The PDK used here is IHP SG13G2 with a modified .lib file: the timing, capacitance and power values were changed, while the .lef, .gds and wire RC files are unchanged. All results below are for the modified .lib, and differ from what the original PDK gives.

<file path="src/rtl/led_pattern_sequencer.sv">
// led_pattern_sequencer
//   Drives the 16-LED board display. An internal divider produces a one-cycle
//   tick every CLK_DIV clocks. On each tick one step of the mode selected by SW
//   is applied: hold, rotate left, rotate right, or bounce between the ends.
//
// Ports
//   clk    system clock
//   rst    synchronous, active-high reset
//   SW     mode select (asynchronous): 00 hold, 01 left, 10 right, 11 bounce
//   LED    current one-hot LED pattern
//   tick   registered one-cycle pulse marking each step boundary
//   mode   mode applied at the most recent tick
//   dir    bounce direction: 0 = toward bit 15, 1 = toward bit 0
//   steps  number of ticks that moved the pattern, modulo 256
module led_pattern_sequencer #(
  parameter logic [23:0] CLK_DIV  = 24'd10000000,
  parameter logic [15:0] LED_INIT = 16'h0001
) (
  input  logic        clk,
  input  logic        rst,
  input  logic [1:0]  SW,
  output logic [15:0] LED,
  output logic        tick,
  output logic [1:0]  mode,
  output logic        dir,
  output logic [7:0]  steps
);

  typedef enum logic [1:0] {
    ModeHold   = 2'b00,
    ModeLeft   = 2'b01,
    ModeRight  = 2'b10,
    ModeBounce = 2'b11
  } mode_e;

  typedef enum logic {
    DirUp   = 1'b0,
    DirDown = 1'b1
  } dir_e;

  logic [1:0]  sw_s1;
  logic [1:0]  sw_s2;
  logic [23:0] cnt;
  mode_e       mode_q;
  dir_e        dir_q;

  assign mode = mode_q;
  assign dir  = dir_q;

  always_ff @(posedge clk) begin
    if (rst) begin
      sw_s1  <= 2'b00;
      sw_s2  <= 2'b00;
      cnt    <= '0;
      tick   <= 1'b0;
      LED    <= LED_INIT;
      mode_q <= ModeHold;
      dir_q  <= DirUp;
      steps  <= '0;
    end else begin
      sw_s1 <= SW;
      sw_s2 <= sw_s1;

      if (cnt == CLK_DIV - 24'd1) begin
        cnt  <= '0;
        tick <= 1'b1;
      end else begin
        cnt  <= cnt + 24'd1;
        tick <= 1'b0;
      end

      // The step lands on the edge closing the tick-high cycle, so outputs
      // change one cycle after tick is seen.
      if (tick) begin
        mode_q <= mode_e'(sw_s2);
        unique case (mode_e'(sw_s2))
          ModeHold: ;
          ModeLeft: begin
            LED   <= {LED[14:0], LED[15]};
            steps <= steps + 8'd1;
          end
          ModeRight: begin
            LED   <= {LED[0], LED[15:1]};
            steps <= steps + 8'd1;
          end
          ModeBounce: begin
            steps <= steps + 8'd1;
            // Reversing at an end moves straight off it, so an end lamp is
            // never shown on two consecutive steps.
            if (dir_q == DirUp) begin
              if (LED[15]) begin
                dir_q <= DirDown;
                LED   <= LED >> 1;
              end else begin
                LED   <= LED << 1;
              end
            end else begin
              if (LED[0]) begin
                dir_q <= DirUp;
                LED   <= LED << 1;
              end else begin
                LED   <= LED >> 1;
              end
            end
          end
          default: ;
        endcase
      end
    end
  end

endmodule
</file>
<file path="config.mk">
export PLATFORM = ihp-sg13g2
export DESIGN_NAME = led_pattern_sequencer
export DESIGN_NICKNAME = d
export VERILOG_FILES = /design/src/rtl/led_pattern_sequencer.sv
export SDC_FILE = /design/constraint.sdc
export NUM_CORES = 1
export LEC_CHECK = 0
export BUFFER_PORTS_ARGS = -buffer_cell sg13g2_buf_1
export CAP_MARGIN = 20
export CELL_PAD_IN_SITES_DETAIL_PLACEMENT = 1
export CELL_PAD_IN_SITES_GLOBAL_PLACEMENT = 1
export CORE_MARGIN = 30
export CORE_UTILIZATION = 51
export DETAILED_ROUTE_END_ITERATION = 6
export GPL_TIMING_DRIVEN = 0
export LIB_FILES = /design/modified/sg13g2_stdcell_typ_1p20V_25C.lib
export MAX_ROUTING_LAYER = Metal4
export PLACE_DENSITY = 0.91
export SYNTH_ARGS = -nofsm -noshare
export SYNTH_HDL_FRONTEND = slang
export SYNTH_SLANG_ARGS = --single-unit
</file>
<file path="constraint.sdc">
create_clock -name clk -period 1.31 [get_ports clk]
set_input_delay 0.0655 -clock clk [delete_from_list [all_inputs] [get_ports clk]]
set_output_delay 0.0655 -clock clk [all_outputs]
set_load 0.02 [all_outputs]
</file>
<file path="ihp-sg13g2_excerpts/config.mk">
# From ihp-sg13g2/config.mk (excerpt)
# A value set with ?= is a default, which the design's own settings replace.
export DONT_USE_CELLS += \
sg13g2_lgcp_1 \
sg13g2_sighold \
sg13g2_slgcp_1 \
sg13g2_dfrbp_2
export CORE_MARGIN ?= 17.5
export PLACE_DENSITY ?= 0.65
export MIN_ROUTING_LAYER    ?= Metal2
export MAX_ROUTING_LAYER    ?= Metal5
</file>
<file path="ihp-sg13g2_excerpts/tech.lef">
# From ihp-sg13g2/lef/sg13g2_tech.lef (excerpt)
LAYER Metal1
  TYPE ROUTING ;
  DIRECTION HORIZONTAL ;
  PITCH 0.42 ;
  WIDTH 0.16 ;
END Metal1
LAYER Metal2
  TYPE ROUTING ;
  DIRECTION VERTICAL ;
  PITCH 0.48 ;
  WIDTH 0.20 ;
END Metal2
LAYER Metal3
  TYPE ROUTING ;
  DIRECTION HORIZONTAL ;
  PITCH 0.42 ;
  WIDTH 0.20 ;
END Metal3
LAYER Metal4
  TYPE ROUTING ;
  DIRECTION VERTICAL ;
  PITCH 0.48 ;
  WIDTH 0.20 ;
END Metal4
LAYER Metal5
  TYPE ROUTING ;
  DIRECTION HORIZONTAL ;
  PITCH 0.42 ;
  WIDTH 0.20 ;
END Metal5
# From ihp-sg13g2/lef/sg13g2_stdcell.lef (excerpt)
SITE CoreSite
  CLASS CORE ;
  SIZE 0.48 BY 3.78 ;
END CoreSite
</file>
<file path="ihp-sg13g2_excerpts/setRC.tcl">
# From ihp-sg13g2/setRC.tcl (excerpt)
# kohm/um and pF/um, for estimates until the routed wires are extracted.
set_layer_rc -layer Metal2 -resistance 2.53519E-03 -capacitance 1.69121E-04
set_layer_rc -layer Metal3 -resistance 1.54329E-03 -capacitance 1.82832E-04
set_layer_rc -layer Metal4 -resistance 6.31424E-04 -capacitance 1.66454E-04
set_layer_rc -layer Metal5 -resistance 6.84051E-04 -capacitance 8.57431E-05
set_wire_rc -signal -resistance 2.07259E-03 -capacitance 1.73072E-04
set_wire_rc -clock -resistance 2.48603E-03 -capacitance 1.44812E-04
</file>
<file path="ihp-sg13g2_excerpts/modified/cells.lib">
/* Modified .lib (not the original IHP SG13G2 values) */
/* An excerpt, not the whole library; the values are the modified ones that the flow read. It holds,
   for a selection of cell families, the type with the most total area after synthesis of run 1. It
   also covers part of the worst setup path after layout of run 1. Delay tables are given for some
   arcs of that path, cut to the rows and columns near its slews and loads. Further tables are
   examples, with their first few index points only. Other cells, attributes and tables are omitted.
   */
/* /design/modified/sg13g2_stdcell_typ_1p20V_25C.lib (modified) */
library (sg13g2_stdcell_typ_1p20V_25C) {
  delay_model : table_lookup;
  capacitive_load_unit (1,pf);
  leakage_power_unit : "1pW";
  time_unit : "1ns";
  voltage_unit : "1V";
  nom_voltage : 1.2;
  power_lut_template (POWER_7x7ds1) {
    variable_1 : input_transition_time;
    variable_2 : total_output_net_capacitance;
  }
  lu_table_template (TIMING_DELAY_7x7ds1) {
    variable_1 : input_net_transition;
    variable_2 : total_output_net_capacitance;
  }
  power_lut_template (passive_POWER_7x1ds1) {
    variable_1 : input_transition_time;
  }
  cell (sg13g2_a221oi_1) {
    area : 14.5152;
    cell_leakage_power : 134.178;
    pin (Y) {
      direction : "output";
      function : "!((A1*A2)+(B1*B2)+C1)";
      timing () {
        related_pin : "A1";
        timing_sense : negative_unate;
        timing_type : combinational;
        cell_rise (TIMING_DELAY_7x7ds1) {
          index_1 ("0.0186, 0.0966");
          index_2 ("0.001, 0.0234, 0.039");
          values ( \
            "0.0800925, 0.230513, 0.333691", \
            "0.101353, 0.25335, 0.356785" \
          );
        }
      }
      internal_power () {
        related_pin : "C1";
        rise_power (POWER_7x7ds1) {
          index_1 ("0.0186, 0.0966, 0.174");
          index_2 ("0.001, 0.0234");
          values ( \
            "0.00660168, 0.00715519", \
            "0.00634787, 0.00673185", \
            "0.0065863, 0.00674062" \
          );
        }
      }
    }
    pin (A1) {
      direction : "input";
      capacitance : 0.00228424;
      rise_capacitance : 0.00226476;
      fall_capacitance : 0.00230372;
    }
    pin (A2) {
      direction : "input";
      capacitance : 0.0023119;
      rise_capacitance : 0.00234909;
      fall_capacitance : 0.00227473;
    }
    pin (B1) {
      direction : "input";
      capacitance : 0.00225189;
      rise_capacitance : 0.00224548;
      fall_capacitance : 0.00225829;
    }
    pin (B2) {
      direction : "input";
      capacitance : 0.00232585;
      rise_capacitance : 0.00237564;
      fall_capacitance : 0.00227607;
    }
    pin (C1) {
      direction : "input";
      capacitance : 0.00219904;
      rise_capacitance : 0.00225869;
      fall_capacitance : 0.00213939;
    }
  }
  cell (sg13g2_and2_1) {
    area : 9.072;
    cell_leakage_power : 167.884;
    pin (X) {
      direction : "output";
      function : "(A*B)";
      timing () {
        related_pin : "B";
        timing_sense : positive_unate;
        timing_type : combinational;
        cell_rise (TIMING_DELAY_7x7ds1) {
          index_1 ("0.0186, 0.0966, 0.174");
          index_2 ("0.001, 0.0234");
          values ( \
            "0.04181, 0.0824271", \
            "0.0600514, 0.101134", \
            "0.0724874, 0.114277" \
          );
        }
      }
    }
    pin (A) {
      direction : "input";
      capacitance : 0.00259341;
      rise_capacitance : 0.00259526;
      fall_capacitance : 0.00259155;
    }
    pin (B) {
      direction : "input";
      capacitance : 0.00258684;
      rise_capacitance : 0.00264129;
      fall_capacitance : 0.00253239;
    }
  }
  cell (sg13g2_buf_1) {
    area : 7.2576;
    cell_leakage_power : 101.492;
    pin (X) {
      direction : "output";
      function : "A";
      timing () {
        related_pin : "A";
        timing_sense : positive_unate;
        timing_type : combinational;
        cell_rise (TIMING_DELAY_7x7ds1) {
          index_1 ("0.0186, 0.0966, 0.174, 0.3294");
          index_2 ("0.001, 0.0234, 0.039, 0.0648");
          values ( \
            "0.0288265, 0.0668827, 0.0921568, 0.133875", \
            "0.0481251, 0.0865522, 0.111867, 0.15352", \
            "0.060197, 0.0990518, 0.124319, 0.166042", \
            "0.0770866, 0.117568, 0.142788, 0.184322" \
          );
        }
      }
    }
    pin (A) {
      direction : "input";
      capacitance : 0.00242183;
      rise_capacitance : 0.00245322;
      fall_capacitance : 0.00239043;
    }
  }
  cell (sg13g2_dfrbpq_1) {
    area : 48.9888;
    cell_leakage_power : 500.306;
    pin (Q) {
      direction : "output";
      function : "IQ";
      timing () {
        related_pin : "CLK";
        timing_sense : non_unate;
        timing_type : rising_edge;
        cell_rise (TIMING_DELAY_7x7ds1) {
          index_1 ("0.0186, 0.0966");
          index_2 ("0.0234, 0.039");
          values ( \
            "0.148443, 0.177464", \
            "0.174, 0.2031" \
          );
        }
      }
    }
    pin (CLK) {
      direction : "input";
      capacitance : 0.0025758;
      rise_capacitance : 0.0027615;
      fall_capacitance : 0.00235916;
      internal_power () {
        rise_power (passive_POWER_7x1ds1) {
          index_1 ("0.0186, 0.0966, 0.174");
          values ( \
            "0.0131457, 0.012686, 0.0127174" \
          );
        }
      }
    }
    pin (D) {
      direction : "input";
      capacitance : 0.00132025;
      rise_capacitance : 0.00131086;
      fall_capacitance : 0.00132964;
    }
    pin (RESET_B) {
      direction : "input";
      capacitance : 0.00473059;
      rise_capacitance : 0.00473983;
      fall_capacitance : 0.00472289;
    }
    ff (IQ,IQN) {
      clear : "RESET_B'";
      clocked_on : "CLK";
      next_state : "D";
    }
  }
  cell (sg13g2_inv_1) {
    area : 5.4432;
    cell_leakage_power : 83.7943;
    pin (Y) {
      direction : "output";
      function : "!(A)";
      timing () {
        related_pin : "A";
        timing_sense : negative_unate;
        timing_type : combinational;
        cell_rise (TIMING_DELAY_7x7ds1) {
          index_1 ("0.0186, 0.0966");
          index_2 ("0.001, 0.0234, 0.039");
          values ( \
            "0.013984, 0.0577299, 0.0871332", \
            "0.0270867, 0.0866177, 0.117193" \
          );
        }
      }
    }
    pin (A) {
      direction : "input";
      capacitance : 0.00217926;
      rise_capacitance : 0.00221859;
      fall_capacitance : 0.00213994;
    }
  }
  cell (sg13g2_nand2_1) {
    area : 7.2576;
    cell_leakage_power : 73.9335;
    pin (Y) {
      direction : "output";
      function : "!(A*B)";
    }
    pin (A) {
      direction : "input";
      capacitance : 0.00213559;
      rise_capacitance : 0.00216645;
      fall_capacitance : 0.00210472;
    }
    pin (B) {
      direction : "input";
      capacitance : 0.00220381;
      rise_capacitance : 0.00229106;
      fall_capacitance : 0.00211655;
    }
  }
  cell (sg13g2_nand4_1) {
    area : 10.8864;
    pin (Y) {
      direction : "output";
      function : "!(A*B*C*D)";
      timing () {
        related_pin : "D";
        timing_sense : negative_unate;
        timing_type : combinational;
        cell_fall (TIMING_DELAY_7x7ds1) {
          index_1 ("0.0186, 0.0966, 0.174");
          index_2 ("0.001, 0.0234");
          values ( \
            "0.0763198, 0.240019", \
            "0.10009, 0.266786", \
            "0.11638, 0.288361" \
          );
        }
      }
    }
    pin (A) {
      direction : "input";
      capacitance : 0.00212456;
      rise_capacitance : 0.00214783;
      fall_capacitance : 0.00210129;
    }
    pin (B) {
      direction : "input";
      capacitance : 0.00222765;
      rise_capacitance : 0.00229917;
      fall_capacitance : 0.00215613;
    }
    pin (C) {
      direction : "input";
      capacitance : 0.00224151;
      rise_capacitance : 0.00232243;
      fall_capacitance : 0.00216059;
    }
    pin (D) {
      direction : "input";
      capacitance : 0.00221951;
      rise_capacitance : 0.00230974;
      fall_capacitance : 0.00212929;
    }
  }
  cell (sg13g2_nor2_1) {
    area : 7.2576;
    cell_leakage_power : 82.9235;
    pin (Y) {
      direction : "output";
      function : "!(A+B)";
    }
    pin (A) {
      direction : "input";
      capacitance : 0.00261498;
      rise_capacitance : 0.00259047;
      fall_capacitance : 0.00263949;
    }
    pin (B) {
      direction : "input";
      capacitance : 0.00251039;
      rise_capacitance : 0.00257378;
      fall_capacitance : 0.00244699;
    }
  }
  cell (sg13g2_nor4_1) {
    area : 10.8864;
    pin (Y) {
      direction : "output";
      function : "!(A+B+C+D)";
      timing () {
        related_pin : "D";
        timing_sense : negative_unate;
        timing_type : combinational;
        cell_rise (TIMING_DELAY_7x7ds1) {
          index_1 ("0.0966, 0.174, 0.3294");
          index_2 ("0.001, 0.0234");
          values ( \
            "0.0469128, 0.179418", \
            "0.0562211, 0.192698", \
            "0.0696922, 0.220958" \
          );
        }
      }
    }
    pin (A) {
      direction : "input";
      capacitance : 0.0025686;
      rise_capacitance : 0.00253906;
      fall_capacitance : 0.00259814;
    }
    pin (B) {
      direction : "input";
      capacitance : 0.00258258;
      rise_capacitance : 0.00257473;
      fall_capacitance : 0.00259042;
    }
    pin (C) {
      direction : "input";
      capacitance : 0.0025562;
      rise_capacitance : 0.00256811;
      fall_capacitance : 0.00254429;
    }
    pin (D) {
      direction : "input";
      capacitance : 0.00243603;
      rise_capacitance : 0.00251504;
      fall_capacitance : 0.00235703;
    }
  }
  cell (sg13g2_o21ai_1) {
    area : 9.072;
    cell_leakage_power : 110.177;
    pin (Y) {
      direction : "output";
      function : "!((A1+A2)*B1)";
      timing () {
        related_pin : "A1";
        timing_sense : negative_unate;
        timing_type : combinational;
        cell_rise (TIMING_DELAY_7x7ds1) {
          index_1 ("0.0186, 0.0966");
          index_2 ("0.001, 0.0234, 0.039");
          values ( \
            "0.0360944, 0.120759, 0.178731", \
            "0.0514881, 0.138257, 0.196383" \
          );
        }
      }
    }
    pin (A1) {
      direction : "input";
      capacitance : 0.00236009;
      rise_capacitance : 0.00242493;
      fall_capacitance : 0.00229524;
    }
    pin (A2) {
      direction : "input";
      capacitance : 0.00233842;
      rise_capacitance : 0.00246928;
      fall_capacitance : 0.00220756;
    }
    pin (B1) {
      direction : "input";
      capacitance : 0.00224674;
      rise_capacitance : 0.00230973;
      fall_capacitance : 0.00218375;
    }
  }
  cell (sg13g2_or3_1) {
    area : 12.7008;
    cell_leakage_power : 154.842;
    pin (X) {
      direction : "output";
      function : "(A+B+C)";
      timing () {
        related_pin : "A";
        timing_sense : positive_unate;
        timing_type : combinational;
        cell_rise (TIMING_DELAY_7x7ds1) {
          index_1 ("0.0186, 0.0966");
          index_2 ("0.001, 0.0234, 0.039");
          values ( \
            "0.0329238, 0.0674205, 0.0897126", \
            "0.0537754, 0.0884733, 0.110745" \
          );
        }
      }
    }
    pin (A) {
      direction : "input";
      capacitance : 0.00236075;
      rise_capacitance : 0.00237038;
      fall_capacitance : 0.00235113;
    }
    pin (B) {
      direction : "input";
      capacitance : 0.00230014;
      rise_capacitance : 0.00233359;
      fall_capacitance : 0.0022667;
    }
    pin (C) {
      direction : "input";
      capacitance : 0.0021868;
      rise_capacitance : 0.00227444;
      fall_capacitance : 0.00209917;
    }
  }
  cell (sg13g2_tiehi) {
    area : 7.2576;
    cell_leakage_power : 49.9368;
    pin (L_HI) {
      direction : "output";
      function : "1";
    }
  }
  cell (sg13g2_xnor2_1) {
    area : 14.5152;
    cell_leakage_power : 153.866;
    pin (Y) {
      direction : "output";
      function : "!(A^B)";
      timing () {
        related_pin : "A";
        timing_sense : non_unate;
        timing_type : combinational;
        cell_rise (TIMING_DELAY_7x7ds1) {
          index_1 ("0.0186, 0.0966");
          index_2 ("0.001, 0.0234, 0.039");
          values ( \
            "0.0467806, 0.160317, 0.237658", \
            "0.0704665, 0.187981, 0.265636" \
          );
        }
      }
      internal_power () {
        related_pin : "B";
        rise_power (POWER_7x7ds1) {
          index_1 ("0.0186, 0.0966");
          index_2 ("0.001, 0.0234");
          values ( \
            "0.0133638, 0.0133083", \
            "0.0127973, 0.0130622" \
          );
        }
      }
    }
    pin (A) {
      direction : "input";
      capacitance : 0.00500339;
      rise_capacitance : 0.00503293;
      fall_capacitance : 0.00497385;
    }
    pin (B) {
      direction : "input";
      capacitance : 0.0045286;
      rise_capacitance : 0.00454755;
      fall_capacitance : 0.00450964;
    }
  }
}
</file>
# results with the modified .lib
---- Use of the excerpt's cells after synthesis of run 1 ----
cells by type
  library cell      number  total area (um^2)
  dfrbpq_1          56      2,743.4
  a221oi_1          25      362.9
  xnor2_1           18      261.3
  o21ai_1           27      244.9
  nor2_1            31      225.0
  inv_1             26      141.5
  buf_1             18      130.6
  nand2_1           15      108.9
  nand4_1           10      108.9
  or3_1             8       101.6
  nor4_1            8       87.1
  and2_1            8       72.6
  tiehi             1       7.3
  other types (15)  71      731.2
  total             322     5,327.0

---- Slew, load and delay along the final worst setup path of run 1 ----
With extracted wires. A load is pins plus wire; the timer also models wire resistance, so a delay can differ from the table's value at that load.
launch
  kind .................................... reg2reg
  clock arrival at the launching flip-flop .. 0.1266 ns
arc by arc
  library cell  arc       edges         input wire delay (ns)  slew at the input (ns)  load capacitance (pF)  cell delay (ns)
  dfrbpq_1      CLK to Q  rise to rise  0.0000                 0.0269                  0.0273                 0.1583
  and2_1        B to X    rise to rise  0.0003                 0.0780                  0.0029                 0.0592
  nand4_1       D to Y    rise to fall  0.0000                 0.0159                  0.0126                 0.1599
  nor4_1        D to Y    fall to rise  0.0002                 0.1532                  0.0222                 0.1818
  buf_1         A to X    rise to rise  0.0003                 0.2047                  0.0151                 0.0881
  buf_1         A to X    rise to rise  0.0002                 0.0422                  0.0354                 0.0920
  nor3_1        B to Y    rise to fall  0.0001                 0.0868                  0.0087                 0.0364
at the end point
  arrival ................................. 0.9035 ns
  data required time ...................... 1.3626 ns
  path slack .............................. 0.4590 ns

# results with the modified .lib
==> impl_metrics.ini, run 1 <==
[floorplanning]
initial_utilization_pct = 53.3
floorplan.rows = 26
core-area_um2 = 10000
io_pins = 32
tap_cells = 0
dieArea_um2 = 26300
die_w_um = 162
fp.dieH_um = 162

[critical_path]
path_buf_inv = 2
endpoint_kind = flop
cp_max_fo = 8
startpoint_type = flop
path_class = flop to flop
worstPathArrival_ps = 900
cp_cell_sequence = and2_1 > nand4_1 > nor4_1 > buf_1 > buf_1 > nor3_1
worst_path_largest_cell_delay_ps = 180
slowest_stage = nor4_1
cp.required_ps = 1360
cpMostUsedCell = buf_1
crit_family = simple AND/OR/NAND/NOR gates

[clocking]
cts_tree = built
clk_path_buf_depth = 2
clk_pin_slew_worst_paths_ps = 30
postCtsSetupBuffers = 0
htreeDepth = 3
clock_sinks = 56
cts.repair.resized = 0
root_buffer = buf_4
worstSkewPairLatency_ps = 130
hold_buffers = 0
cts_buffers = 9

[logic_synthesis]
synth_area_leaders = dfrbpq_1 51%, a221oi_1 6.8%, xnor2_1 4.9%, o21ai_1 4.6%, nor2_1 4.2%
ys.flop_type = dfrbpq_1
synth_top_cell_area_share_pct = 51.5
synth_cell_types = 28
synth_area_um2 = 5330
ys_seq_elements = 56
synth.avg_cell_area_um2 = 16.5
yosys.cell_count.top_type = dfrbpq_1
synthCells = 322
yosys_warnings = 1
ys_top_cells_by_count = 56 x dfrbpq_1, 31 x nor2_1, 27 x o21ai_1, 26 x inv_1, 25 x a221oi_1
yosysTopAreaCell = dfrbpq_1
yosysSeqAreaShare_pct = 51.5

[drt]
antenna_left = 0
routed-via-count = 2662
drt-total-wl_um = 11500
wl_metal2_um = 6610
firstDrtPassIters = 4
wl_metal3_um = 4460
viasPerCell = 6.13
drc = 0
avgRoutedWirePerCell_um = 26.6
wl_metal4_um = 480
first_iter_violations = 147

[global_routing]
grt_pass1_vias = 2811
grt_pass1_wl_um = 18400
grt_overflow_total = 0
grt_max_degree = 9
grt_antenna_before_repair = 0
gr-usage-all-layers_pct = 8.40

[layout]
nets = 440
drive_gt1_share_pct = 3.00
num_antenna_cells = 0
area_growth_pct = 16.5

[pwr]
totalPowerFinal_uw = 3500
max-vdd-ir-drop_mv = 5.45
p_leak_uw = 0.187
p_per_area_nw_per_um2 = 564

[sta]
finalClockSkew_ps = 4.55
period_share_pct = 65.0
rsz0062_at_grt = false
setup_tns_ps = 0
slew_violations = 0
maxSlewHeadroom_pct = 91.8
setup-violations-final = 0
hold_viol = 0
worst_slew_pin_slew_ps = 205
fmax_mhz = 1180
timing.final.crit_period_ps = 851
drv_fanout = 0

[place]
place_congestion = 0.601
numPortBuffers = 30
dp_hpwl_um = 9080

[hold_path]
hp-class = primary input to flop

[flow_run]
cap_violations = 0

[status]
outcome = completed
report_power, final:
part           switching, µW  internal (µW)  total [µW]
Clock                    353            294         647
Sequential              7.84           2770        2780
Combinational           54.5           24.6        79.1
Total                    416           3090        3500
path summary, 6_finish.rpt:
check	from	end	slack, ps	cells after the start
min	SW[1]	sw_s1[1]	20	2
max	cnt[15]	cnt[8]	460	6
min reg2reg	sw_s1[1]	sw_s2[1]	160	1
max reg2reg	cnt[15]	cnt[8]	460	6
cells by family after synthesis:
kind of cell | after synthesis | share of synthesized area [%]
buf+inv | 47 | 5.72
simple gates | 124 | 21.7
compound gates | 72 | 15.0
xor+xnor | 22 | 5.99
flops | 56 | 51.5
other cells | 1 | 0.136
registers in the layout, indices dropped and copies added (netlist names):
| register | cells |
|---|---|
| cnt | 24 |
| LED | 16 |
| steps | 8 |
| mode | 2 |
| sw_s1 | 2 |
| sw_s2 | 2 |
| dir | 1 |
| tick | 1 |
through the flow:
step | instances | worst slack, ps | hold slack [ps] | cell area (µm²) | utilization, %
floorplan | 377 | 640 | 114 | 5730 | -
global placement | 407 | 512 | 145 | 5940 | 59.4
detailed placement | 425 | 461 | 146 | 6070 | 60.7
CTS | 434 | 454 | 11.0 | 6210 | 62.0
global route | 434 | 395 | 3.02 | 6210 | 62.0
finish | 434 | 459 | 16.9 | 6210 | 62.0
layout by cell type (no fill, tap or decap):
master	netlist	final
a21o_1	2	2
and2_1	8	8
nand4_1	10	10
nand2b_1	1	1
xor2_1	4	4
dfrbpq_1	56	56
and4_1	2	2
nor3_1	17	17
and3_1	4	4
nor4_1	8	8
buf_2	2	2
nor2_1	31	31
or4_1	1	1
nand2_1	15	15
a221oi_1	25	25
nor4_2	1	1
inv_1	26	26
nand3b_1	2	2
tiehi	1	56
nor2b_1	7	7
nand3_1	9	9
or3_1	8	8
buf_1	18	66
xnor2_1	18	18
a22oi_1	1	1
a21oi_1	17	17
o21ai_1	27	27
buf_4	1	10
layout make-up:
class	instances	area (µm²)
Fill cell	693	3800
Sequential cell	56	2740
Multi-Input combinational cell	218	2270
Tie cell	56	406
Timing Repair Buffer	48	348
Buffer	21	163
Inverter	26	142
Clock buffer	9	131
layer usage:
metal | GRT usage [%] | up-vias | part of all wire, %
Metal1 | - | 1358 | -
Metal2 | 16.9 | 1223 | 57
Metal5 | - | - | 0
Metal3 | 8.17 | 81 | 39
Metal4 | 0.155 | 0 | 4.2
Note: power is estimated with default switching activity, not from simulation.
==> run 2, diff against run 1 <==
--- a/config.mk
+++ b/config.mk
@@ -10,12 +10,12 @@
 export CELL_PAD_IN_SITES_DETAIL_PLACEMENT = 1
 export CELL_PAD_IN_SITES_GLOBAL_PLACEMENT = 1
 export CORE_MARGIN = 30
-export CORE_UTILIZATION = 51
+export CORE_UTILIZATION = 47
 export DETAILED_ROUTE_END_ITERATION = 6
 export GPL_TIMING_DRIVEN = 0
 export LIB_FILES = /design/modified/sg13g2_stdcell_typ_1p20V_25C.lib
 export MAX_ROUTING_LAYER = Metal4
-export PLACE_DENSITY = 0.91
+export PLACE_DENSITY = 0.85
 export SYNTH_ARGS = -nofsm -noshare
 export SYNTH_HDL_FRONTEND = slang
 export SYNTH_SLANG_ARGS = --single-unit
==> constraint.sdc (replaced) <==
create_clock -name clk -period 0.9 [get_ports clk]
set_input_delay 0.045 -clock clk [delete_from_list [all_inputs] [get_ports clk]]
set_output_delay 0.045 -clock clk [all_outputs]
set_load 0.02 [all_outputs]
# results with the modified .lib
==> run 2 against run 1 <==
Total power increased by 45%; via count decreased by 2.1%; sequential power increased by 45%; setup slack got worse by 340 ps; register-to-register slack got worse by 340 ps; clock power increased by 42%; sequential share of layout area decreased by 0.31 points; global-route usage decreased by 0.95 points; cell area increased by 0.70%; hold slack got worse by 1.5 ps; critical endpoint is now cnt[9]; largest cell class unchanged.
==> impl_metrics.ini, run 2 (synthesis gave the netlist of run 1 again) <==
[layout]
drive_gt1_share_pct = 3.21
num_antenna_cells = 0
area_growth_pct = 17.3
largest_reg_flops = 24
layout_commonest_cell = buf_1
layout_common_cells = 66 x buf_1, 56 x dfrbpq_1, 56 x tiehi, 31 x nor2_1, 27 x o21ai_1
regMostFlops = cnt
top_regs = cnt (24), LED (16), steps (8)
nets = 442

[global_routing]
grt_overflow_total = 0
busiest_layer = Metal2
gr-usage-metal2_pct = 14.4
grt_pass1_wl_um = 17600
grt_use_metal3_pct = 7.74
grt_max_degree = 9
grtUsagemetal4_pct = 0.0797
gr-usage-all-layers_pct = 7.45
grt_antenna_before_repair = 0
grt_pass1_vias = 2733

[critical_path]
worst_path_largest_cell_delay_ps = 180
cp_cell_sequence = and2_1 > nand4_1 > nor4_2 > buf_1 > buf_1 > nor3_1
r2r_end = cnt[9]
r2r-start = cnt[15]
cp_max_fo = 8
endpoint_kind = flop
startpoint_type = flop
path_buf_inv = 2
crit_family = simple AND/OR/NAND/NOR gates
r2r_cells = 6
cp.required_ps = 950
slowest_stage = nand4_1
cpMostUsedCell = buf_1
path_class = flop to flop
r2r_setup_slack_ps = 120
worstPathArrival_ps = 830

[flow_run]
cap_violations = 0

[drt]
avgRoutedWirePerCell_um = 25.0
drc = 0
viasPerCell = 5.98
drt-total-wl_um = 10900
first_iter_violations = 121
antenna_left = 0
routed-via-count = 2606
firstDrtPassIters = 4

[place]
numPortBuffers = 30
dp_hpwl_um = 8650
place_congestion = 0.615

[clocking]
htreeDepth = 3
cts_tree = built
root_buffer = buf_4
clk_path_buf_depth = 2
clock_sinks = 56
cts_buffers = 9
postCtsSetupBuffers = 0
worstSkewPairLatency_ps = 130
clk_pin_slew_worst_paths_ps = 30

[sta]
rsz0062_at_grt = false
finalClockSkew_ps = 3.64
drv_fanout = 0
period_share_pct = 86.5
setup-violations-final = 0
timing.final.crit_period_ps = 779
slew_violations = 0
setup_tns_ps = 0
fmax_mhz = 1280
maxSlewHeadroom_pct = 92.7
hold_viol = 0
worst_slew_pin_slew_ps = 182
hold_ws_ps = 15.4

[floorplanning]
dieArea_um2 = 27700
die_w_um = 166
fp.dieH_um = 166
core-area_um2 = 11200
floorplan.rows = 28
tap_cells = 0
initial_utilization_pct = 47.4
io_pins = 32

[hold_path]
min_to = cnt[19]
worstHoldPathCells = 2
hp-class = primary input to flop
min_from = rst

[status]
outcome = completed

[pwr]
netSwitchingFraction_pct = 11.4
power_frac_comb_pct = 2.3
max-vdd-ir-drop_mv = 8.00
power.switching_uw = 578
clkPwrFrac_pct = 18.1
intPower_uw = 4500
seqPwrFrac_pct = 79.6
p_leak_uw = 0.252
p_per_area_nw_per_um2 = 812
run 2: power by group through the flow:
stage,clock network (µW),registers [µW],logic (µW)
6_report,918,4040,117
5_1_grt,1060,4040,132
4_1_cts,967,4040,113
3_5_place_dp,0,4070,107
3_3_place_gp,0,4070,93.5
2_1_floorplan,0,4070,73.4
run 2: metrics by stage:
step	cells	power, µW	instance area (µm²)	utilization, %	worst slack [ps]
finish	436	5080	6250	55.7	121
global route	436	5230	6250	55.7	44.6
CTS	436	5120	6240	55.6	47.1
detailed placement	425	4180	6070	54.1	46.7
global placement	407	4170	5940	52.9	107
floorplan	377	4140	5730	-	230
run 2: worst register-to-register path, stage delays in order (launching register included):
cell	delay [ps]
dfrbpq_1	150
and2_1	60
nand4_1	180
nor4_2	110
buf_1	70
buf_1	100
nor3_1	30
run 2: worst max path at each step:
stage / from / end / slack, ps / cells after the start
global placement: cnt[0] / cnt[3] / 110 / 5
floorplan: cnt[11] / cnt[23] / 230 / 5
CTS: cnt[15] / cnt[9] / 50 / 6
global route: cnt[15] / cnt[9] / 40 / 6
finish: cnt[15] / cnt[9] / 120 / 6
detailed placement: cnt[15] / cnt[9] / 50 / 6
run 2: area by class of cell:
| cell class | instances | area [µm²] |
|---|---|---|
| flip-flops and latches | 56 | 2740 |
| plain buffers | 21 | 163 |
| fillers | 783 | 4980 |
| clock buffers | 9 | 131 |
| inverters | 26 | 142 |
| multi-input cells | 218 | 2280 |
| tie cells | 56 | 406 |
| repair buffers | 50 | 381 |
run 2: layer usage:
metal	part of all wire [%]	routed length (µm)	up-vias
Metal1	-	-	1367
Metal2	55	6030	1179
Metal3	42	4560	60
Metal4	2.9	319	0
Metal5	0	0	-
run 2: what timing repair did:
item | in CTS | in global routing
hold buffers | 2 | 0
hold endpoints to repair | 2 | 0
endpoints found under the setup margin | 0 | 8
gates resized for setup | 0 | 1
==> run 3, diff against run 2 <==
--- a/config.mk
+++ b/config.mk
@@ -5,17 +5,18 @@
 export SDC_FILE = /design/constraint.sdc
 export NUM_CORES = 1
 export LEC_CHECK = 0
+export ABC_AREA = 1
 export BUFFER_PORTS_ARGS = -buffer_cell sg13g2_buf_1
 export CAP_MARGIN = 20
 export CELL_PAD_IN_SITES_DETAIL_PLACEMENT = 1
 export CELL_PAD_IN_SITES_GLOBAL_PLACEMENT = 1
 export CORE_MARGIN = 30
-export CORE_UTILIZATION = 47
+export CORE_UTILIZATION = 46
 export DETAILED_ROUTE_END_ITERATION = 6
 export GPL_TIMING_DRIVEN = 0
 export LIB_FILES = /design/modified/sg13g2_stdcell_typ_1p20V_25C.lib
 export MAX_ROUTING_LAYER = Metal4
-export PLACE_DENSITY = 0.85
+export PLACE_DENSITY = 0.86
 export SYNTH_ARGS = -nofsm -noshare
 export SYNTH_HDL_FRONTEND = slang
 export SYNTH_SLANG_ARGS = --single-unit
# results with the modified .lib
==> run 3 against run 2 <==
The run now ends with negative setup slack unresolved; hold slack gained 46 ps; critical path type unchanged; clock skew about the same; utilization up 0.54 points.
==> impl_metrics.ini, run 3 <==
[logic_synthesis]
synth_comb_area_leader = simple AND/OR/NAND/NOR gates
synthMuxAreaShare_pct = 0
synth.avg_cell_area_um2 = 15.4
synth-xor-area-share_pct = 0
synth_cell_types = 21
synth_top_cell_area_share_pct = 56.4
synthSimpleGateAreaFrac_pct = 25.1
synthCells = 316
yosys.cell_count.top_type = nor2_1
yosysSeqAreaShare_pct = 56.4
synth_area_leaders = dfrbpq_1 56%, nor2_1 10%, nor3_1 7.5%, inv_1 6.3%, a21oi_1 5.6%
ys.flop_type = dfrbpq_1
ys_top_cells_by_count = 69 x nor2_1, 56 x dfrbpq_1, 56 x inv_1, 40 x nor3_1, 30 x a21oi_1
synth_compound_area_share_pct = 10.3
synth_area_um2 = 4870
yosys_warnings = 1
ys_seq_elements = 56
yosysTopAreaCell = dfrbpq_1

[pwr]
clkPwrFrac_pct = 18.3
power_frac_comb_pct = 2.0
max-vdd-ir-drop_mv = 6.63
p_per_area_nw_per_um2 = 864
seqPwrFrac_pct = 79.6
netSwitchingFraction_pct = 11.4
p_leak_uw = 0.227
power.switching_uw = 575
intPower_uw = 4490

[critical_path]
cp_max_fo = 4
worst_path_largest_cell_delay_ps = 130
path_class = flop to flop
endpoint_kind = flop
cp.required_ps = 950
cp_cell_sequence = nand2_2 > nor4_2 > inv_2 > nor4_2 > inv_2 > nor4_2 > inv_2 > nor4_2 > buf_2 > nand2_2 > buf_2 > buf_1 > inv_2 > buf_1 > nor3_1
path_buf_inv = 8
startpoint_type = flop
crit_family = simple AND/OR/NAND/NOR gates
slowest_stage = dfrbpq_2
worstPathArrival_ps = 960

[layout]
regMostFlops = cnt
post-route-cell-area_um2 = 5860
layout_commonest_cell = nor2_1
nets = 440
largest_reg_flops = 24
seqCellArea_um2 = 2750
drive_gt1_share_pct = 8.99
num_antenna_cells = 0
area_growth_pct = 20.5
top_regs = cnt (24), LED (16), steps (8)
layout_common_cells = 65 x nor2_1, 57 x buf_1, 56 x tiehi, 54 x dfrbpq_1, 53 x inv_1
multi_input_area_um2 = 1770
n_fill_cell = 757

[sta]
period_share_pct = 100
maxSlewHeadroom_pct = 94.8
worst_slack_ps = -3.74
timing.final.crit_period_ps = 904
slew_violations = 0
rsz0062_at_grt = true
finalClockSkew_ps = 4.02
fmax_mhz = 1110
setup-violations-final = 2
drv_fanout = 0
worst_slew_pin_slew_ps = 130
hold_viol = 0

[global_routing]
grt_max_degree = 9
grt_antenna_before_repair = 0
grt_pass1_wl_um = 14200
grt_pass1_vias = 2368
gr-usage-all-layers_pct = 6.45
grt_overflow_total = 0

[clocking]
htreeDepth = 3
root_buffer = buf_4
clk_path_buf_depth = 2
clk_pin_slew_worst_paths_ps = 30
cts_tree = built
cts_buffers = 9
worstSkewPairLatency_ps = 130
clock_sinks = 56

[place]
dpl_worst_slack_ps = -25.1
place_congestion = 0.585
numPortBuffers = 31
place_area_um2 = 5570
dp_hpwl_um = 7100

[floorplanning]
floorplan.rows = 27
core-area_um2 = 10400
initial_utilization_pct = 46.7
io_pins = 32
dieArea_um2 = 26500
die_w_um = 163
tap_cells = 0
fp.dieH_um = 163

[drt]
drc = 0
antenna_left = 0
viasPerCell = 5.22
drt-total-wl_um = 8900
routed-via-count = 2266
first_iter_violations = 90
firstDrtPassIters = 4
avgRoutedWirePerCell_um = 20.5

[status]
outcome = finished with violations
violations = negative setup slack

[flow_run]
cap_violations = 0

[hold_path]
hp-class = primary input to flop
-- run 3: changes by cell type in the layout (fill, tap and decap cells not counted), sizes merged, moves of 9 or more --
| cell | previous run | this run |
|---|---|---|
| nor2 | 31 | 69 |
| inv | 26 | 59 |
| nor3 | 17 | 41 |
| a221oi | 25 | 3 |
| xnor2 | 18 | 0 |
| a21oi | 17 | 30 |
| o21ai | 27 | 17 |
| nand3 | 9 | 0 |
-- run 3: what timing repair did --
item                                    in CTS  in global routing
pin swaps                                    1                  8
hold buffers                                 2                  0
endpoints found under the hold margin        2                  0
gates resized for setup                      1                 14
endpoints found under the setup margin       4                 11
setup buffers                                1                  9
-- run 3: path summary, 6_finish.rpt --
check / from / endpoint / slack, ps / cells past startpoint
max reg2reg: cnt[0] / cnt[18] / -4 / 15
max: cnt[0] / cnt[18] / -4 / 15
min: rst / LED[0] / 60 / 3
min reg2reg: sw_s1[1] / sw_s2[1] / 160 / 1
-- run 3: worst min-delay path: cells and delay by family --
family                 cells  cell delay (ps)
buffers and inverters      1               60
AO/OA/AOI/OAI              2               60
-- run 3: cell type report --
type                       count  share of cell area, %
sequential                    56                   46.8
clock buffer                   9                   2.23
tie                           56                   6.93
multi-input combinational    191                   30.1
timing repair buffer          54                   7.12
buffer                         9                   1.11
inverter                      59                   5.66
-- run 3: metal layers --
layer	global-route usage [%]	routed length, µm	share of wire [%]	vias up
Metal5	-	0	0	-
Metal4	0	105	1.2	0
Metal3	6.72	3620	41	23
Metal2	12.6	5170	58	992
Metal1	-	-	-	1251
-- run 3: per-stage QoR --
| stage | hold WS [ps] | TNS, ps | cells | total power, µW | util, % |
|---|---|---|---|---|---|
| floorplan | 93.9 | 0 | 371 | 4130 | - |
| global placement | 126 | 0 | 402 | 4150 | 52.6 |
| detailed placement | 129 | -32.3 | 413 | 4150 | 53.4 |
| CTS | 60.8 | -8.53 | 425 | 5090 | 55.1 |
| global route | 62.8 | -400 | 434 | 5190 | 56.2 |
| finish | 61.1 | -5.73 | 434 | 5060 | 56.2 |
-- run 3: cell families (layout without fill, tap and decap cells) --
family / count (synthesis) / count (layout)
and+or+nand+nor: 138 / 138
buffers and inverters: 68 / 131
DFF: 56 / 56
AOI/OAI and AO/OA: 53 / 53
other: 1 / 56
-- run 3: power by group through the flow --
stage	combinational [µW]	clock (µW)	sequential (µW)
after floorplan	63.0	0	4060
after global placement	81.2	0	4060
after detailed placement	89.7	0	4060
after CTS	96.0	966	4030
after global routing	119	1050	4030
final	104	927	4030
